File: src/rtl/param_seq_detector.sv
// Serial bit-pattern detector with a runtime-loadable pattern, length and overlap mode.
// Also provides an input-enable qualifier, a saturating match counter and rejection of illegal lengths.
module param_seq_detector #(
  parameter int                 MAX_LEN     = 8,
  parameter int                 LEN_W       = 4,
  parameter int                 CNT_W       = 8,
  parameter logic [MAX_LEN-1:0] DEF_PATTERN = 8'b00010110,
  parameter int                 DEF_LEN     = 5,
  parameter logic               DEF_OVERLAP = 1'b1
) (
  input  logic               clk,
  input  logic               rst,
  input  logic               en,
  input  logic               inp,
  input  logic               cfg_load,
  input  logic [MAX_LEN-1:0] cfg_pattern,
  input  logic [LEN_W-1:0]   cfg_len,
  input  logic               cfg_overlap,
  input  logic               cnt_clr,
  output logic               outp,
  output logic [CNT_W-1:0]   match_count,
  output logic               cfg_err
);

  localparam logic [LEN_W-1:0] MAX_LEN_V = LEN_W'(MAX_LEN);
  localparam logic [LEN_W-1:0] DEF_LEN_V = LEN_W'(DEF_LEN);

  logic [MAX_LEN-1:0] pat;
  logic [LEN_W-1:0]   len;
  logic               ovl;
  logic [MAX_LEN-1:0] hist;
  logic [LEN_W-1:0]   fill;

  logic               len_ok;
  logic               load_ok;
  logic [MAX_LEN-1:0] mask;
  logic [MAX_LEN-1:0] hist_n;
  logic [LEN_W-1:0]   fill_n;
  logic               match;

  assign len_ok  = (cfg_len != '0) && (cfg_len <= MAX_LEN_V);
  assign load_ok = cfg_load && len_ok;

  // Only the low `len` bits of the history take part in the comparison.
  // NOTE: every always_comb output gets a default first so no path leaves it unassigned (no latch).
  always_comb begin
    mask = '0;
    for (int i = 0; i < MAX_LEN; i++) begin
      mask[i] = (LEN_W'(i) < len);
    end
  end

  assign hist_n = {hist[MAX_LEN-2:0], inp};
  assign fill_n = (fill < len) ? fill + LEN_W'(1) : len;
  assign match  = en && !load_ok && (fill_n == len) && (((hist_n ^ pat) & mask) == '0);

  // NOTE: all state below uses non-blocking assignments so every register sees pre-edge values.
  always_ff @(posedge clk) begin
    if (rst) begin
      pat         <= DEF_PATTERN;
      len         <= DEF_LEN_V;
      ovl         <= DEF_OVERLAP;
      hist        <= '0;
      fill        <= '0;
      outp        <= 1'b0;
      match_count <= '0;
      cfg_err     <= 1'b0;
    end else begin
      cfg_err <= cfg_load && !len_ok;

      // An accepted load restarts detection and swallows this cycle's input bit.
      if (load_ok) begin
        pat  <= cfg_pattern;
        len  <= cfg_len;
        ovl  <= cfg_overlap;
        hist <= '0;
        fill <= '0;
        outp <= 1'b0;
      end else if (en) begin
        hist <= hist_n;
        fill <= (match && !ovl) ? '0 : fill_n;
        outp <= match;
      end else begin
        outp <= 1'b0;
      end

      if (cnt_clr) begin
        match_count <= CNT_W'(match);
      end else if (match && (match_count != '1)) begin
        match_count <= match_count + CNT_W'(1);
      end
    end
  end

endmodule
File: config.mk
export PLATFORM = asap7
export DESIGN_NAME = param_seq_detector
export DESIGN_NICKNAME = d
export VERILOG_FILES = /design/src/rtl/param_seq_detector.sv
export SDC_FILE = /design/constraint.sdc
export NUM_CORES = 1
export LEC_CHECK = 0
export BUFFER_PORTS_ARGS = -buffer_cell BUFx2_ASAP7_75t_R
export CAP_MARGIN = 20
export CORE_MARGIN = 1
export CORE_UTILIZATION = 30
export CORNER = WC
export DETAILED_ROUTE_END_ITERATION = 8
export GPL_TIMING_DRIVEN = 0
export HOLD_SLACK_MARGIN = 10.0
export PLACE_DENSITY = 0.5
export SLEW_MARGIN = 5
export SYNTH_ARGS = -nofsm -noshare
export SYNTH_HDL_FRONTEND = slang
export SYNTH_SLANG_ARGS = --single-unit
File: constraint.sdc
# times in ps, capacitances in fF
create_clock -name clk -period 1190 [get_ports clk]
set_clock_uncertainty 5 [all_clocks]
set_input_delay 0 -clock clk [delete_from_list [all_inputs] [get_ports clk]]
set_output_delay 0 -clock clk [all_outputs]
set_load 3 [all_outputs]
File: asap7_excerpts/config.mk
# Excerpt of asap7/config.mk
# A value set with ?= is a default, which the design's own settings replace.
export DONT_USE_CELLS          = *x1p*_ASAP7* *xp*_ASAP7*
export DONT_USE_CELLS          += SDF* ICG*
export IO_PLACER_H             ?= M4
export IO_PLACER_V             ?= M5
export MIN_ROUTING_LAYER       ?= M2
export MIN_CLK_ROUTING_LAYER   ?= M4
export MAX_ROUTING_LAYER       ?= M7
File: asap7_excerpts/tech.lef
# Excerpt of asap7/lef/asap7_tech_1x_201209.lef
LAYER M1
  TYPE ROUTING ;
  DIRECTION VERTICAL ;
  PITCH 0.036 ;
  WIDTH 0.018 ;
END M1
LAYER M2
  TYPE ROUTING ;
  DIRECTION HORIZONTAL ;
  WIDTH 0.018 ;
  PITCH 0.045 0.036 ;
END M2
LAYER M3
  TYPE ROUTING ;
  DIRECTION VERTICAL ;
  PITCH 0.036 ;
  WIDTH 0.018 ;
END M3
LAYER M4
  TYPE ROUTING ;
  DIRECTION HORIZONTAL ;
  PITCH 0.048 ;
  WIDTH 0.024 ;
END M4
LAYER M5
  TYPE ROUTING ;
  DIRECTION VERTICAL ;
  PITCH 0.048 ;
  WIDTH 0.024 ;
END M5
LAYER M6
  TYPE ROUTING ;
  DIRECTION HORIZONTAL ;
  PITCH 0.064 ;
  WIDTH 0.032 ;
END M6
LAYER M7
  TYPE ROUTING ;
  DIRECTION VERTICAL ;
  PITCH 0.064 ;
  WIDTH 0.032 ;
  TYPE ROUTING ;
  DIRECTION VERTICAL ;
END M7
# Excerpt of asap7/lef/asap7sc7p5t_28_R_1x_220121a.lef
SITE asap7sc7p5t
  CLASS CORE ;
  SIZE 0.054 BY 0.270 ;
END asap7sc7p5t
File: asap7_excerpts/setRC.tcl
# Excerpt of asap7/setRC.tcl
# Resistance in kohm and capacitance in fF, per um of wire. Final timing uses extracted values instead.
set_layer_rc -layer M2 -resistance 4.62311E-02 -capacitance 1.84542E-01
set_layer_rc -layer M3 -resistance 3.63251E-02 -capacitance 1.53955E-01
set_layer_rc -layer M4 -resistance 2.03083E-02 -capacitance 1.89434E-01
set_layer_rc -layer M5 -resistance 1.93005E-02 -capacitance 1.71593E-01
set_layer_rc -layer M6 -resistance 1.18619E-02 -capacitance 1.76146E-01
set_layer_rc -layer M7 -resistance 1.25311E-02 -capacitance 1.47030E-01
set_wire_rc -signal -resistance 3.23151E-02 -capacitance 1.73323E-01
set_wire_rc -clock -resistance 5.13971E-02 -capacitance 1.44549E-01
File: asap7_excerpts/cells.lib
/* An excerpt, not the whole library; the values are those that the flow read. It holds, for a
   selection of cell families, the type with the most instances after synthesis (run 1). It also
   covers part of the worst setup path after synthesis (run 1). Delay tables are given for some arcs
   of that path. Of an arc's conditions, only those that set its delay on the path are kept. Further
   tables are examples, with their first few index points only. Units and nominal conditions, the
   same in each file, are given once. Everything else is left out. */
/* asap7/lib/NLDM/asap7sc7p5t_AO_RVT_SS_nldm_211120.lib.gz */
library (asap7sc7p5t_AO_RVT_SS_nldm_211120) {
  delay_model : table_lookup;
  capacitive_load_unit (1,ff);
  leakage_power_unit : "1pW";
  time_unit : "1ps";
  voltage_unit : "1V";
  nom_temperature : 100;
  nom_voltage : 0.63;
  operating_conditions (PVT_0P63V_100C) {
    process : 1;
    temperature : 100;
    voltage : 0.63;
  }
  lu_table_template (delay_template_7x7_x1) {
    variable_1 : input_net_transition;
    variable_2 : total_output_net_capacitance;
  }
  cell (AOI211x1_ASAP7_75t_R) {
    area : 0.17496;
    pin (Y) {
      direction : output;
      function : "(!A1 * !B * !C) + (!A2 * !B * !C)";
      timing () {
        related_pin : "A1";
        timing_sense : negative_unate;
        timing_type : combinational;
        cell_rise (delay_template_7x7_x1) {
          index_1 ("5, 10, 20, 40, 80, 160, 320");
          index_2 ("0.72, 1.44, 2.88, 5.76, 11.52, 23.04, 46.08");
          values ( \
            "19.64, 26.4973, 40.1542, 67.4168, 121.904, 230.861, 448.729", \
            "21.0319, 27.8947, 41.5612, 68.8368, 123.327, 232.288, 450.153", \
            "23.2441, 30.1498, 43.8246, 71.0929, 125.632, 234.545, 452.424", \
            "26.7323, 34.0069, 47.7385, 75.0106, 129.501, 238.457, 456.251", \
            "30.9738, 39.3565, 54.3914, 82.3309, 136.635, 245.8, 463.645", \
            "35.6012, 45.8923, 63.6485, 95.2323, 151.119, 259.797, 477.035", \
            "39.7696, 52.5479, 75.1661, 112.443, 175.273, 288.377, 504.859" \
          );
        }
      }
    }
    pin (A1) {
      direction : input;
      capacitance : 0.760731;
    }
    pin (A2) {
      direction : input;
      capacitance : 0.842862;
    }
    pin (B) {
      direction : input;
      capacitance : 0.820116;
    }
    pin (C) {
      direction : input;
      capacitance : 0.904409;
    }
  }
}
/* asap7/lib/NLDM/asap7sc7p5t_INVBUF_RVT_SS_nldm_220122.lib.gz */
library (asap7sc7p5t_INVBUF_RVT_SS_nldm_211120) {
  cell (INVx1_ASAP7_75t_R) {
    area : 0.04374;
    leakage_power () {
      value : 707.158;
    }
    pin (Y) {
      direction : output;
      function : "!A";
    }
    pin (A) {
      direction : input;
      capacitance : 0.578766;
    }
  }
}
/* asap7/lib/NLDM/asap7sc7p5t_OA_RVT_SS_nldm_211120.lib.gz */
library (asap7sc7p5t_OA_RVT_SS_nldm_211120) {
  lu_table_template (delay_template_7x7_x1) {
    variable_1 : input_net_transition;
    variable_2 : total_output_net_capacitance;
  }
  cell (OA211x2_ASAP7_75t_R) {
    area : 0.11664;
    leakage_power () {
      value : 2244.72;
    }
    pin (Y) {
      direction : output;
      function : "(A1 * B * C) + (A2 * B * C)";
    }
    pin (A1) {
      direction : input;
      capacitance : 0.452518;
    }
    pin (A2) {
      direction : input;
      capacitance : 0.481403;
    }
    pin (B) {
      direction : input;
      capacitance : 0.364942;
    }
    pin (C) {
      direction : input;
      capacitance : 0.375156;
    }
  }
  cell (OAI21x1_ASAP7_75t_R) {
    area : 0.11664;
    pin (Y) {
      direction : output;
      function : "(!A1 * !A2) + (!B)";
      timing () {
        related_pin : "B";
        timing_sense : negative_unate;
        timing_type : combinational;
        when : "(!A1 * A2)";
        cell_fall (delay_template_7x7_x1) {
          index_1 ("5, 10, 20, 40, 80, 160, 320");
          index_2 ("0.72, 1.44, 2.88, 5.76, 11.52, 23.04, 46.08");
          values ( \
            "11.4153, 14.6976, 21.1678, 33.7366, 58.9104, 109.034, 209.31", \
            "12.956, 16.2643, 22.6897, 35.372, 60.4675, 110.628, 210.918", \
            "16.2831, 19.6217, 26.0018, 38.6751, 63.8983, 114.026, 214.193", \
            "21.2404, 25.5968, 32.918, 45.6785, 70.674, 120.624, 220.797", \
            "27.8851, 33.9448, 43.7124, 59.3138, 84.8061, 134.846, 234.697", \
            "37.1255, 45.199, 58.4517, 79.5789, 112.051, 162.29, 262.003", \
            "50.0386, 60.8046, 78.3693, 106.97, 150.131, 216.462, 319.775" \
          );
        }
      }
    }
    pin (A1) {
      direction : input;
      capacitance : 1.02824;
    }
    pin (A2) {
      direction : input;
      capacitance : 0.874367;
    }
    pin (B) {
      direction : input;
      capacitance : 1.16756;
    }
  }
}
/* asap7/lib/NLDM/asap7sc7p5t_SEQ_RVT_SS_nldm_220123.lib */
library (asap7sc7p5t_SEQ_RVT_SS_nldm_220123) {
  power_lut_template (passive_power_template_7x1) {
    variable_1 : input_transition_time;
  }
  cell (DFFHQNx1_ASAP7_75t_R) {
    area : 0.2916;
    leakage_power () {
      value : 3148.24;
    }
    pin (QN) {
      direction : output;
      function : "IQN";
    }
    pin (CLK) {
      direction : input;
      capacitance : 0.446638;
      internal_power () {
        when : "(!D * !QN)";
        fall_power (passive_power_template_7x1) {
          index_1 ("5, 10");
          values ( \
            "0.451302, 0.449199" \
          );
        }
      }
    }
    pin (D) {
      direction : input;
      capacitance : 0.524726;
    }
    ff (IQN,IQNN) {
      clocked_on : "CLK";
      next_state : "!D";
    }
  }
}
/* asap7/lib/NLDM/asap7sc7p5t_SIMPLE_RVT_SS_nldm_211120.lib.gz */
library (asap7sc7p5t_SIMPLE_RVT_SS_nldm_211120) {
  lu_table_template (delay_template_7x7_x1) {
    variable_1 : input_net_transition;
    variable_2 : total_output_net_capacitance;
  }
  cell (NAND2x1_ASAP7_75t_R) {
    area : 0.08748;
    leakage_power () {
      value : 1019.9;
    }
    pin (Y) {
      direction : output;
      function : "(!A) + (!B)";
    }
    pin (A) {
      direction : input;
      capacitance : 0.924899;
    }
    pin (B) {
      direction : input;
      capacitance : 0.924444;
    }
  }
  cell (OR3x1_ASAP7_75t_R) {
    area : 0.08748;
    leakage_power () {
      value : 1201.74;
    }
    pin (Y) {
      direction : output;
      function : "(A) + (B) + (C)";
      timing () {
        related_pin : "B";
        timing_sense : positive_unate;
        timing_type : combinational;
        cell_rise (delay_template_7x7_x1) {
          index_1 ("5, 10, 20, 40, 80, 160, 320");
          index_2 ("0.72, 1.44, 2.88, 5.76, 11.52, 23.04, 46.08");
          values ( \
            "19.8932, 24.8059, 34.2195, 52.7341, 89.5869, 163.172, 310.237", \
            "21.7211, 26.6396, 36.0618, 54.5855, 91.4299, 165.025, 312.091", \
            "25.2078, 30.1148, 39.5454, 58.0915, 94.9967, 168.603, 315.676", \
            "31.0905, 36.0823, 45.5107, 64.0723, 100.959, 174.564, 321.65", \
            "38.9931, 43.9924, 53.4886, 72.1507, 109.095, 182.696, 329.793", \
            "49.6791, 54.8509, 64.3752, 82.9802, 120.016, 193.734, 340.857", \
            "63.4754, 69.2172, 78.9848, 97.4366, 134.299, 208.083, 355.273" \
          );
        }
      }
    }
    pin (A) {
      direction : input;
      capacitance : 0.549179;
    }
    pin (B) {
      direction : input;
      capacitance : 0.510903;
    }
    pin (C) {
      direction : input;
      capacitance : 0.511424;
    }
  }
}
* Word level (Yosys, flattened, before mapping)
Cells that the tools add are included.
** Storage, ports and cells
- Bits in registers :: 34
- Input port bits :: 19
- Output and inout port bits :: 10
- Word-level logic and storage cells :: 47
** Operators by class
- $add $sub $neg :: 2
- Magnitude comparators :: 10
- Equal/unequal tests :: 2
- Muxes and demuxes :: 4
- Bitwise operators :: 3
- Reductions and logical operators :: 17
** Operators with widths (number)
- < comparator 3 x 4 -> 1 bit, first input constant :: 4
- adder 8 x 1 -> 8 bit, second input constant :: 1
- bitwise AND 8 bit :: 1
- logical AND 1 bit :: 8
- logical NOT 8 bit :: 1
- < comparator 1 x 4 -> 1 bit, first input constant :: 2
- < comparator 2 x 4 -> 1 bit, first input constant :: 2
- two-way mux 4 bit :: 2
- != test 8 bit, second input constant :: 1
- XOR 8 bit :: 1
- adder 4 x 1 -> 4 bit, second input constant :: 1
- == test 4 bit :: 1
- <= comparator 4 bit, second input constant :: 1
- < comparator 4 bit :: 1
- nonzero test 4 bit :: 1
- OR reduction 2 bit :: 2
- logical NOT 1 bit :: 3
- OR reduction 3 bit :: 1
- two-way mux 1 bit :: 2
- nonzero test 2 bit :: 1
- NOT 1 bit :: 1

* Logic depth before layout (Yosys ltp)
Gate-level depths: netlist (run 1).
- Word-level depth :: 10
- Mapped depth :: 8
- Mapped depth without buffers :: 6

* Worst setup path after synthesis (run 1)
OpenSTA, ideal clock, no wires.
- Kind :: register -> register
- From :: register len[2]
- To :: register fill[1]
- Library setup time :: 27.3 ps
- Arrival time :: 421.7 ps
- Required time :: 1157.7 ps
- Path slack :: 736.0 ps
- Cell stages (with the launch flop) :: 9
- Path buffers :: 2
- Period minus slack after synthesis :: 454.0 ps
- Cell sequence :: DFFHQNx1 BUFx6f XOR2x2 OAI21x1 OA31x2 AOI211x1 OR3x1 AO32x1 BUFx3
** Between the ends
- Cells in the longest elaborated chain, start to end :: 7
- Elaborated cells between the ends (all ways) :: 17
- Classes of those cells :: 9 x order compare; 1 x eq/ne; 2 x mux; 1 x bitwise; 4 x reduce/logical
** RTL lines
- from (decl) :: line 29 : logic [LEN_W-1:0] len;
- from (signal assigned) :: line 74 : len <= cfg_len;
- < comparator 4 bit :: line 54 : assign fill_n = (fill < len) ? fill + LEN_W'(1) : len;
- two-way mux 4 bit :: line 54
- == test 4 bit :: line 55 : assign match = en && !load_ok && (fill_n == len) && (((hist_n ^ pat) & mask) == '0);
- logical AND 1 bit (2 in series) :: line 55
- logical AND 1 bit :: line 81 : fill <= (match && !ovl) ? '0 : fill_n;
- two-way mux 4 bit (*) :: line 81
- to (signal assigned) :: line 81
- to (decl) :: line 32 : logic [LEN_W-1:0] fill;
Mark *: on every way between the ends. The rest lies on a longest branch, timed or not.
A chain may end at the register's enable or synchronous reset.

* Worst setup path in the final report (run 1)
Same ends and word-level chain as after synthesis.

* The excerpt's cells in the synthesized netlist (run 1)
** Cells by type
- DFFHQNx1 :: number 34, total area 9.914 µm²
- INVx1 :: number 27, total area 1.181 µm²
- NAND2x1 :: number 22, total area 1.925 µm²
- OA211x2 :: number 20, total area 2.333 µm²
- OR3x1 :: number 19, total area 1.662 µm²
- OAI21x1 :: number 4, total area 0.467 µm²
- AOI211x1 :: number 2, total area 0.350 µm²
- types not in the excerpt (27) :: number 110, total area 12.553 µm²
- all cells :: number 238, total area 30.385 µm²

* Slew, load and delay along the worst setup path after synthesis (run 1)
OpenSTA, ideal clock, no wires.
** Launch
- Kind :: register -> register
- Clock arrival at the launching flip-flop :: 0.0 ps
** Arc by arc
- DFFHQNx1 :: arc CLK to QN, edges rise to fall, slew at the input 0.0 ps, output load 1.12 fF, cell delay 71.7 ps, arrival at the output 71.7 ps
- BUFx6f :: arc A to Y, edges fall to fall, slew at the input 35.8 ps, output load 5.59 fF, cell delay 37.5 ps, arrival at the output 109.2 ps
- XOR2x2 :: arc B to Y, edges fall to rise, slew at the input 17.2 ps, output load 3.76 fF, cell delay 61.5 ps, arrival at the output 170.6 ps
- OAI21x1 :: arc B to Y, edges rise to fall, slew at the input 36.4 ps, output load 0.46 fF, cell delay 18.8 ps, arrival at the output 189.5 ps
- OA31x2 :: arc B1 to Y, edges fall to fall, slew at the input 19.2 ps, output load 1.60 fF, cell delay 46.1 ps, arrival at the output 235.6 ps
- AOI211x1 :: arc A1 to Y, edges fall to rise, slew at the input 21.4 ps, output load 5.59 fF, cell delay 69.8 ps, arrival at the output 305.4 ps
- OR3x1 :: arc B to Y, edges rise to rise, slew at the input 130.1 ps, output load 1.60 fF, cell delay 51.8 ps, arrival at the output 357.2 ps
- AO32x1 :: arc B1 to Y, edges rise to rise, slew at the input 29.8 ps, output load 0.59 fF, cell delay 39.7 ps, arrival at the output 396.9 ps
- BUFx3 :: arc A to Y, edges rise to rise, slew at the input 20.0 ps, output load 0.52 fF, cell delay 24.8 ps, arrival at the output 421.7 ps
** End of the path
- Arrival time :: 421.7 ps
- Required time :: 1157.7 ps
- Path slack :: 736.0 ps

==> results of run 1 <==
==> power by group <==
| group | internal (uW) | switching (uW) |
|---|---|---|
| Sequential | 28.0 | 1.01 |
| Combinational | 8.13 | 6.21 |
| Clock | 7.21 | 9.75 |
| Total | 43.3 | 17.0 |
==> stage by stage <==
stage / hold WS (ps) / util / setup slack, ps
2_1_floorplan: -12.00 / - / 736.0
3_3_place_gp: 20.69 / 0.3541 / 685.5
3_5_place_dp: 20.55 / 0.3541 / 688.2
4_1_cts: 10.02 / 0.3910 / 676.2
5_1_grt: 11.17 / 0.3917 / 659.7
6_report: 13.57 / 0.3917 / 679.8
==> cells by family (layout without fill, tap and decap cells) <==
kind of cell	count (synthesis)	in the layout
compound gates	59	59
flops	34	34
xor+xnor	14	14
buf+inv	57	131
simple gates	74	74
==> flip-flops by register name, indices dropped and copies added, names as in the netlist <==
register     count
match_count      8
pat              8
hist             7
fill             4
len              4
cfg_err          1
outp             1
ovl              1
==> worst reg2reg max path: stages, from the launching register on <==
cell      delay [ps]
DFFHQNx1          90
BUFx6f            39
XOR2x2            64
OAI21x1           20
OA31x2            48
AOI211x1          87
OR3x1             66
AO32x1            46
BUFx3             25
==> area by class of cell <==
type                       instances  area, um^2  area share
inverter                          28       1.239     0.03258
timing repair buffer              66       4.811      0.1265
clock buffer                       7      0.6415     0.01686
buffer                            29       2.595     0.06823
multi-input combinational        147       16.64      0.4373
tap                               72       2.100     0.05519
sequential                        34       9.914      0.2606
clock inverter                     1      0.1021    0.002683
==> placed cells by master (no fill, tap or decap), types with 3 or more instances in the layout <==
cell type  count
AND2x2         3
AND3x1        13
AO21x1        13
AO31x2         6
AO32x1         4
AOI21x1        3
BUFx2         89
BUFx3          6
BUFx6f         5
DFFHQNx1      34
INVx1         27
NAND2x1       22
NOR2x1         4
OA211x2       20
OAI21x1        4
OR2x2          4
OR3x1         19
XNOR2x2        9
XOR2x2         3
==> layer usage <==
layer / routed length [um] / GRT usage
M2: 243 / 0.1035
M3: 284 / 0.1030
M4: 28 / 0.01683
M5: 19 / 0.01796
M6: 0 / 0
M7: 0 / 0
==> cell usage after synthesis (5+ instances only) <==
master / instances / area share
DFFHQNx1: 34 / 0.33
AO21x1: 13 / 0.037
AO31x2: 6 / 0.046
INVx1: 27 / 0.039
AND3x1: 13 / 0.037
OR3x1: 19 / 0.055
BUFx3: 6 / 0.017
BUFx6f: 5 / 0.024
XNOR2x2: 9 / 0.048
NAND2x1: 22 / 0.063
OA211x2: 20 / 0.077
BUFx2: 17 / 0.041
==> repair_timing <==
action,CTS,global route
endpoints found under the setup margin,0,0
hold buffers,39,1
resized for setup,0,0
endpoints found under the hold margin,27,1
==> worst max-delay path by stage <==
stage | startpoint | end | slack, ps | depth (start not counted)
final | len[2] | fill[1] | 680 | 8
after floorplan | len[2] | fill[1] | 736 | 8
after global routing | len[2] | fill[1] | 660 | 8
after CTS | len[2] | fill[1] | 676 | 8
after detailed placement | fill[0] | fill[1] | 688 | 7
after global placement | fill[0] | fill[1] | 686 | 7
==> out/summary.json, run 1 <==
{
  "run_status": {"value": "complete, no violations"},
  "timing.critical_path.required": {"value": 1244, "unit": "ps"},
  "async_reset_ff_frac": {"value": 0},
  "clock_latency_on_the_worst_skew_pair": {"value": 80, "unit": "ps"},
  "syn2layout_area_growth": {"value": 25.19, "unit": "%"},
  "crit_path_top_delay_cell": {"value": "DFFHQNx1"},
  "maxSlewViolCount": {"value": 0},
  "power.ir.vdd_worst": {"value": 0.0004367, "unit": "V"},
  "p_per_area": {"value": 1598, "unit": "nW/um^2"},
  "detailed_place.area": {"value": 34.38, "unit": "um^2"},
  "num_io_pins": {"value": 29},
  "setup.worst_path.end_class": {"value": "register"},
  "core_region_area": {"value": 97.10, "unit": "um^2"},
  "total_global_routing_overflow": {"value": 0},
  "die_width": {"value": 12.06, "unit": "um"},
  "holdPathStages": {"value": 5},
  "globalplace.congestion": {"value": 0.5569},
  "clkTransAtPathRegs": {"value": 55, "unit": "ps"},
  "finalCriticalPeriod": {"value": 510.2, "unit": "ps"},
  "htree_num_levels": {"value": 2},
  "synth_seq_area_share": {"value": 0.3263},
  "worstMarginPinSlew": {"value": 174.2, "unit": "ps"},
  "grt_pass1_wl": {"value": 939, "unit": "um"},
  "critPathTopFamily": {"value": "compound AO/OA/AOI/OAI gates"},
  "syn_nets": {"value": 257},
  "tritoncts": {"value": "built"},
  "category_of_the_worst_setup_path_launch_point": {"value": "register"},
  "route.antenna.remaining_nets": {"value": 0},
  "synth_compound_gate_area_share": {"value": 0.2500},
  "numCtsBuffers": {"value": 5},
  "grt_start_max_net_pins": {"value": 12},
  "effective_utilization_at_floorplan": {"value": 0.3129},
  "drtIter0Drc": {"value": 47},
  "die_y": {"value": 12.06, "unit": "um"},
  "r2r_start": {"value": "len[2]"},
  "hold_viol": {"value": 0},
  "grt_setup_unrepaired": {"value": "false"},
  "detailedPlacementHpwl": {"value": 417.9, "unit": "um"},
  "die_area": {"value": 145.5, "unit": "um^2"},
  "final.period_utilization": {"value": 0.4287},
  "max-slew-margin-rel": {"value": 0.4557},
  "finalInstanceArea": {"value": 38.04, "unit": "um^2"},
  "synth-warning-count": {"value": 1},
  "synth_comb_area_leader": {"value": "compound AO/OA/AOI/OAI gates"},
  "synth_cell_type_count": {"value": 34},
  "worstPathCellList": {"value": "BUFx6f, XOR2x2, OAI21x1, OA31x2, AOI211x1, OR3x1, AO32x1, BUFx3"},
  "crit_arrival": {"value": 564, "unit": "ps"},
  "drt_wirelength": {"value": 576, "unit": "um"},
  "synth.cell_area": {"value": 30.39, "unit": "um^2"},
  "number_of_core_rows": {"value": 36},
  "clock_tree.root_cell": {"value": "BUFx2"},
  "yosys_most_used_dff": {"value": "DFFHQNx1"},
  "routed_wire_length_per_instance": {"value": 1.500, "unit": "um"},
  "synth_area_per_cell": {"value": 0.1277, "unit": "um^2"},
  "io_buffers": {"value": 26},
  "drcViolationCount": {"value": 0},
  "setup_violations": {"value": 0},
  "area_share_of_xor_xnor_cells_in_the_synthesized_design": {"value": 0.07486},
  "holdCritStartpoint": {"value": "rst"},
  "first_pass_iters": {"value": 4},
  "synthSimpleGateAreaFrac": {"value": 0.2226},
  "drive_gt1_frac": {"value": 0.5032},
  "drv.max_cap_violation_count": {"value": 0},
  "critical-path-max-stage-delay": {"value": 90, "unit": "ps"},
  "synth_cells": {"value": 238},
  "avgViaCountPerCell": {"value": 5.753},
  "crit_buf_inv": {"value": 2},
  "global_route.usage.total": {"value": 0.04971},
  "first_global_vias": {"value": 2188},
  "fin_setup_tns": {"value": 0, "unit": "ps"},
  "totalPowerFinal": {"value": 60.80, "unit": "uW"},
  "worst-r2r-cell-count": {"value": 8},
  "cts_sinks": {"value": 34},
  "antenna_cell_count": {"value": 0},
  "postCtsSetupRepairBufs": {"value": 0},
  "holdCritPathClass": {"value": "input pin to register"},
  "reg2reg_to": {"value": "fill[1]"},
  "setup.worst_path.class": {"value": "register to register"},
  "synth_seq_cells": {"value": 34},
  "n_fill_cell": {"value": 522},
  "leakagePower": {"value": 0.4831, "unit": "uW"},
  "layoutNonFillerInstCount": {"value": 384},
  "critical_path_peak_fanout": {"value": 10},
  "min_delay_worst_endpoint": {"value": "match_count[2]"},
  "max_buffers_root_to_sink": {"value": 2},
  "vias": {"value": 2209},
  "synth-adder-area-share": {"value": 0},
  "regToRegSetupSlack": {"value": 680, "unit": "ps"},
  "fmax": {"value": 1960, "unit": "MHz"},
  "inst_count_dp": {"value": 336},
  "finalNetCount": {"value": 330}
}
Note: power is estimated with default switching activity, not from simulation.
==> inputs of run 2 (changes only) <==
==> constraint.sdc (replaced) <==
# times in ps, capacitances in fF
create_clock -name clk -period 530 [get_ports clk]
set_clock_uncertainty 5 [all_clocks]
set_input_delay 0 -clock clk [delete_from_list [all_inputs] [get_ports clk]]
set_output_delay 0 -clock clk [all_outputs]
set_load 3 [all_outputs]
==> run 2 against run 1 <==
Net effect:
- register-to-register slack worse by 640 ps
- power rose by 120%
- critical path type unchanged
- hold slack lost 1.5 ps
- sequential cell count stayed put
- largest cell class unchanged
- sequential power up 120%
- core utilization increased by 0.23 points
==> out/summary.json, run 2 (same netlist as run 1, synthesis figures left out) <==
{
  "vias": {"value": 2231, "change": "+1.0%"},
  "clkTransAtPathRegs": {"value": 56, "unit": "ps", "change": "about the same"},
  "regToRegSetupSlack": {"value": 40, "unit": "ps", "change": "-640 ps"},
  "drive_gt1_frac": {"value": 0.5064, "change": "+0.003164"},
  "layout_setup_ws": {"value": 39.77, "unit": "ps", "change": "-640.1 ps"},
  "detailedPlace.worstSlack": {"value": 28.20, "unit": "ps", "change": "-660.0 ps"},
  "die_area": {"value": 145.5, "unit": "um^2", "change": "unchanged"},
  "cts_sinks": {"value": 34, "change": "unchanged"},
  "avgViaCountPerCell": {"value": 5.780, "change": "+0.47%"},
  "tritoncts": {"value": "built"},
  "worstMarginPinSlew": {"value": 96.62, "unit": "ps", "change": "-77.54 ps"},
  "inst_count_dp": {"value": 336, "change": "unchanged"},
  "n_fill_cell": {"value": 523, "change": "+0.19%"},
  "crit_path_launch": {"value": "match_count[0]"},
  "io_buffers": {"value": 26, "change": "unchanged"},
  "grt_pass1_wl": {"value": 939, "unit": "um", "change": "unchanged"},
  "layout_common_cells": {"value": "BUFx2, DFFHQNx1, INVx1"},
  "antenna_cell_count": {"value": 0, "change": "unchanged"},
  "crit_arrival": {"value": 541, "unit": "ps", "change": "-23 ps"},
  "total_global_routing_overflow": {"value": 0, "change": "unchanged"},
  "routed_wire_length_per_instance": {"value": 1.492, "unit": "um", "change": "-0.52%"},
  "holdCritPathClass": {"value": "input pin to register"},
  "fmax": {"value": 2040, "unit": "MHz", "change": "+4.1%"},
  "finalCriticalPeriod": {"value": 490.2, "unit": "ps", "change": "-19.94 ps"},
  "numCtsBuffers": {"value": 5, "change": "unchanged"},
  "fin_setup_tns": {"value": 0, "unit": "ps", "change": "unchanged"},
  "mostFrequentLayoutCell": {"value": "BUFx2"},
  "syn2layout_area_growth": {"value": 25.91, "unit": "%"},
  "number_of_core_rows": {"value": 36, "change": "unchanged"},
  "clock_latency_on_the_worst_skew_pair": {"value": 80, "unit": "ps", "change": "about the same"},
  "fin_worst_hold_slack": {"value": 12.06, "unit": "ps", "change": "-1.517 ps"},
  "route.antenna.remaining_nets": {"value": 0, "change": "unchanged"},
  "drv.max_cap_violation_count": {"value": 0, "change": "unchanged"},
  "timing.critical_path.required": {"value": 581, "unit": "ps", "change": "-663 ps"},
  "grt_start_max_net_pins": {"value": 12, "change": "unchanged"},
  "reg2reg_to": {"value": "match_count[4]"},
  "grt_setup_unrepaired": {"value": "false"},
  "cts.repair.resized": {"value": 0, "change": "unchanged"},
  "drt_wirelength": {"value": 576, "unit": "um", "change": "unchanged"},
  "setup.worst_path.class": {"value": "register to register"},
  "first_pass_iters": {"value": 4, "change": "unchanged"},
  "setup_violations": {"value": 0, "change": "unchanged"},
  "setup.worst_path.end_class": {"value": "register"},
  "final.period_utilization": {"value": 0.9250, "change": "+0.4962"},
  "layoutNonFillerInstCount": {"value": 386, "change": "+0.52%"},
  "reg_top3": {"value": "match_count: 8 flops, pat: 8 flops, hist: 7 flops"},
  "power.ir.vdd_worst": {"value": 0.0009993, "unit": "V", "change": "+130%"},
  "run_status": {"value": "complete, no violations"},
  "max-slew-margin-rel": {"value": 0.6981, "change": "+0.2423"},
  "htree_num_levels": {"value": 2, "change": "unchanged"},
  "clock_tree.root_cell": {"value": "BUFx2"},
  "first_global_vias": {"value": 2188, "change": "unchanged"},
  "maxSlewViolCount": {"value": 0, "change": "unchanged"},
  "drcViolationCount": {"value": 0, "change": "unchanged"},
  "totalPowerFinal": {"value": 136.7, "unit": "uW", "change": "+120%"},
  "drtIter0Drc": {"value": 48, "change": "+2.1%"},
  "p_per_area": {"value": 3574, "unit": "nW/um^2", "change": "+120%"},
  "global_route.usage.total": {"value": 0.04971, "change": "unchanged"},
  "critical_path_capture_point": {"value": "match_count[4]"},
  "r2r_start": {"value": "match_count[0]"},
  "category_of_the_worst_setup_path_launch_point": {"value": "register"},
  "max_buffers_root_to_sink": {"value": 2, "change": "unchanged"},
  "effective_utilization_at_floorplan": {"value": 0.3129, "change": "unchanged"},
  "hold_viol": {"value": 0, "change": "unchanged"},
  "num_io_pins": {"value": 29, "change": "unchanged"},
  "finalNetCount": {"value": 332, "change": "+0.61%"},
  "globalplace.congestion": {"value": 0.5569, "change": "unchanged"},
  "die_width": {"value": 12.06, "unit": "um", "change": "unchanged"},
  "die_y": {"value": 12.06, "unit": "um", "change": "unchanged"},
  "critical_path_peak_fanout": {"value": 7, "change": "-3"},
  "worst-r2r-cell-count": {"value": 6, "change": "-2"},
  "core_region_area": {"value": 97.10, "unit": "um^2", "change": "unchanged"},
  "detailedPlacementHpwl": {"value": 417.9, "unit": "um", "change": "unchanged"},
  "leakagePower": {"value": 0.4880, "unit": "uW", "change": "+1.0%"}
}
run 2: changes by cell type in the layout (fill, tap and decap cells not counted), sizes merged:
cell  before  now
BUF      102  104
run 2: routing by layer:
metal | wire length (um) | part of all wire | vias to the layer above | track usage
M7 | 0 | 0 | - | 0
M6 | 0 | 0 | 0 | 0
M5 | 19 | 0.033 | 0 | 0.01796
M4 | 30 | 0.052 | 20 | 0.01683
M3 | 285 | 0.49 | 72 | 0.1030
M2 | 241 | 0.42 | 1186 | 0.1035
M1 | - | - | 953 | -
run 2: area by class of cell:
cell class	instances	area, um^2	area share
well taps	72	2.100	0.05488
inverters	28	1.239	0.03239
flip-flops and latches	34	9.914	0.2591
clock inverters	1	0.1021	0.002668
repair buffers	68	5.030	0.1315
multi-input cells	147	16.64	0.4348
plain buffers	29	2.595	0.06784
clock buffers	7	0.6415	0.01677
run 2: critical path, stage by stage, from the launching register on:
cell and delay [ps]:
DFFHQNx1 121, OR4x1 81, OR3x1 66, OR3x1 58
NAND3x1 58, OR3x1 41, AND3x1 35
run 2: what timing repair did:
action,CTS,global route
hold buffers,39,1
endpoints found under the setup margin,0,1
setup buffers,0,2
endpoints found under the hold margin,27,1
run 2: where the power goes:
part           total, uW  internal (uW)  switching, uW  leakage (uW)
combinational       33.4           18.9           14.1         0.383
clock               38.1           16.2           21.9        0.0117
sequential          65.2           62.9           2.26        0.0937
run 2: through the flow:
stage / util / area [um^2]
3_3_place_gp: 0.3541 / 34.38
2_1_floorplan: - / 30.38
4_1_cts: 0.3910 / 37.97
3_5_place_dp: 0.3541 / 34.38
5_1_grt: 0.3940 / 38.26
6_report: 0.3940 / 38.26
run 2: worst min-delay path by stage:
| stage | endpoint | slack [ps] | startpoint | cells past startpoint |
|---|---|---|---|---|
| 2_1_floorplan | match_count[7] | -12 | cnt_clr | 1 |
| 3_3_place_gp | match_count[7] | 21 | cnt_clr | 2 |
| 6_report | match_count[2] | 12 | rst | 5 |
| 3_5_place_dp | match_count[7] | 21 | cnt_clr | 2 |
| 5_1_grt | match_count[2] | 11 | rst | 5 |
| 4_1_cts | len[1] | 10 | cfg_len[1] | 4 |
==> inputs of run 3 (changes only) <==
--- a/config.mk
+++ b/config.mk
@@ -14,6 +14,7 @@
 export GPL_TIMING_DRIVEN = 0
 export HOLD_SLACK_MARGIN = 10.0
 export PLACE_DENSITY = 0.5
+export RECOVER_POWER = 25
 export SLEW_MARGIN = 5
 export SYNTH_ARGS = -nofsm -noshare
 export SYNTH_HDL_FRONTEND = slang
==> run 3 against run 2 <==
Net effect:
- hold slack unchanged
- wire length unchanged
- via count unchanged
- final area decreased by 0.19%
- maximum frequency decreased by 1.1%
- clock power about the same
- die area unchanged
- combinational power about the same
- sequential share of layout area about the same
- register-to-register slack got worse by 6 ps
- critical path depth increased by 2
==> out/summary.json, run 3 (same netlist as run 1, synthesis figures left out) <==
{
  "total_global_routing_overflow": {"value": 0, "change": "unchanged"},
  "drv.max_cap_violation_count": {"value": 0, "change": "unchanged"},
  "route.top_layer_used": {"value": "M5"},
  "reg_top3": {"value": "match_count: 8 flops, pat: 8 flops, hist: 7 flops"},
  "leakagePower": {"value": 0.4851, "unit": "uW", "change": "-0.60%"},
  "finalCriticalPeriod": {"value": 495.8, "unit": "ps", "change": "+5.573 ps"},
  "critical-path-max-stage-delay": {"value": 105, "unit": "ps", "change": "-16 ps"},
  "category_of_the_worst_setup_path_launch_point": {"value": "register"},
  "timing.critical_path.required": {"value": 584, "unit": "ps", "change": "+2 ps"},
  "maxSlewViolCount": {"value": 0, "change": "unchanged"},
  "worstPathCellList": {"value": "BUFx2, INVx1, AO22x1, OR3x1, NAND2x1, OA211x2, AO32x1, BUFx3"},
  "first_global_vias": {"value": 2188, "change": "unchanged"},
  "max-slew-margin-rel": {"value": 0.6980, "change": "about the same"},
  "grt_start_max_net_pins": {"value": 12, "change": "unchanged"},
  "cts.repair.resized": {"value": 0, "change": "unchanged"},
  "routed_wire_length_per_instance": {"value": 1.492, "unit": "um", "change": "unchanged"},
  "run_status": {"value": "complete, no violations"},
  "final.period_utilization": {"value": 0.9355, "change": "+0.01052"},
  "final_util": {"value": 0.3932, "change": "-0.0007510"},
  "hold_viol": {"value": 0, "change": "unchanged"},
  "setup.worst_path.class": {"value": "register to register"},
  "die_y": {"value": 12.06, "unit": "um", "change": "unchanged"},
  "setup.worst_path.end_class": {"value": "register"},
  "numCtsBuffers": {"value": 5, "change": "unchanged"},
  "effective_utilization_at_floorplan": {"value": 0.3129, "change": "unchanged"},
  "inst_count_dp": {"value": 336, "change": "unchanged"},
  "die_width": {"value": 12.06, "unit": "um", "change": "unchanged"},
  "global_route.usage.total": {"value": 0.04971, "change": "unchanged"},
  "antenna_cell_count": {"value": 0, "change": "unchanged"},
  "grt_pass1_wl": {"value": 939, "unit": "um", "change": "unchanged"},
  "setup_violations": {"value": 0, "change": "unchanged"},
  "wl_m3": {"value": 285, "unit": "um", "change": "unchanged"},
  "clkTransAtPathRegs": {"value": 56, "unit": "ps", "change": "about the same"},
  "drtIter0Drc": {"value": 48, "change": "unchanged"},
  "cts_sinks": {"value": 34, "change": "unchanged"},
  "first_pass_iters": {"value": 4, "change": "unchanged"},
  "grt_setup_unrepaired": {"value": "false"},
  "power.ir.vdd_worst": {"value": 0.0009992, "unit": "V", "change": "about the same"},
  "dr_wl_m4": {"value": 30, "unit": "um", "change": "unchanged"},
  "drive_gt1_frac": {"value": 0.5064, "change": "unchanged"},
  "number_of_core_rows": {"value": 36, "change": "unchanged"},
  "num_io_pins": {"value": 29, "change": "unchanged"},
  "vias": {"value": 2231, "change": "unchanged"},
  "fmax": {"value": 2017, "unit": "MHz", "change": "-1.1%"},
  "m2Wirelength": {"value": 241, "unit": "um", "change": "unchanged"},
  "globalplace.congestion": {"value": 0.5569, "change": "unchanged"},
  "finalNetCount": {"value": 332, "change": "unchanged"},
  "p_per_area": {"value": 3578, "unit": "nW/um^2", "change": "+0.14%"},
  "io_buffers": {"value": 26, "change": "unchanged"},
  "max_buffers_root_to_sink": {"value": 2, "change": "unchanged"},
  "layout_common_cells": {"value": "BUFx2, DFFHQNx1, INVx1"},
  "layoutNonFillerInstCount": {"value": 386, "change": "unchanged"},
  "htree_num_levels": {"value": 2, "change": "unchanged"},
  "route.antenna.remaining_nets": {"value": 0, "change": "unchanged"},
  "drt_wirelength": {"value": 576, "unit": "um", "change": "unchanged"},
  "crit_path_top_delay_cell": {"value": "DFFHQNx1"},
  "syn2layout_area_growth": {"value": 25.67, "unit": "%"},
  "fin_setup_tns": {"value": 0, "unit": "ps", "change": "unchanged"},
  "detailedPlacementHpwl": {"value": 417.9, "unit": "um", "change": "unchanged"},
  "drcViolationCount": {"value": 0, "change": "unchanged"},
  "fin_worst_hold_slack": {"value": 12.06, "unit": "ps", "change": "unchanged"},
  "avgViaCountPerCell": {"value": 5.780, "change": "unchanged"},
  "die_area": {"value": 145.5, "unit": "um^2", "change": "unchanged"},
  "core_region_area": {"value": 97.10, "unit": "um^2", "change": "unchanged"},
  "worstMarginPinSlew": {"value": 96.63, "unit": "ps", "change": "+0.01012 ps"},
  "critical_path_peak_fanout": {"value": 10, "change": "+3"},
  "clock_latency_on_the_worst_skew_pair": {"value": 80, "unit": "ps", "change": "about the same"},
  "clock_tree.root_cell": {"value": "BUFx2"},
  "tritoncts": {"value": "built"},
  "crit_arrival": {"value": 549, "unit": "ps", "change": "+8 ps"},
  "holdCritPathClass": {"value": "input pin to register"},
  "mostFrequentLayoutCell": {"value": "BUFx2"}
}
## run 3: cell count changes in the layout (fill, tap and decap cells not counted)
cell / change
BUFx2: +1
BUFx6f: -1
## run 3: worst max-delay path, delay by kind of cell (launching register included)
kind,cells,cell delay [ps]
buffers and inverters,3,117
flip-flops,1,105
AND/OR/NAND/NOR,2,112
AO/OA/AOI/OAI,3,135
## run 3: repair_timing
action,4_1_cts,5_1_grt
endpoints found under the setup margin,0,1
hold buffers,39,1
setup buffers,0,2
endpoints found under the hold margin,27,1
## run 3: area by class of cell
class | instances | area, um^2
buffer | 29 | 2.522
clock buffer | 7 | 0.6415
clock inverter | 1 | 0.1021
fill | 524 | 58.92
inverter | 28 | 1.239
multi-input combinational | 147 | 16.64
sequential | 34 | 9.914
tap | 72 | 2.100
timing repair buffer | 68 | 5.030
## run 3: metal layers
metal | vias to the layer above | GRT usage
M7 | - | 0
M6 | 0 | 0
M5 | 0 | 0.01796
M4 | 20 | 0.01683
M3 | 72 | 0.1030
M2 | 1186 | 0.1035
M1 | 953 | -
## run 3: worst paths after layout
check	endpoint	slack [ps]	startpoint	cells after the start
min reg2reg	ovl	101	ovl	2
max reg2reg	fill[1]	34	len[3]	8
min	match_count[2]	12	rst	5
max	fill[1]	34	len[3]	8
## run 3: where the power goes
group          internal [uW]  total [uW]  switching [uW]  leakage, uW
Sequential              62.9        65.2            2.25       0.0937
Combinational           18.9        33.3            14.1        0.380
Clock                   16.2        38.1            21.9       0.0117
Total                   97.9         137            38.2        0.485
## run 3: through the flow
step                setup WS, ps  total power, uW  cell area [um^2]
finish                     34.20            136.6             38.19
global route               19.30            141.4             38.19
CTS                        16.17            137.1             37.97
detailed placement         28.20            96.93             34.38
global placement           25.52            96.97             34.38
floorplan                  76.00            92.01             30.38
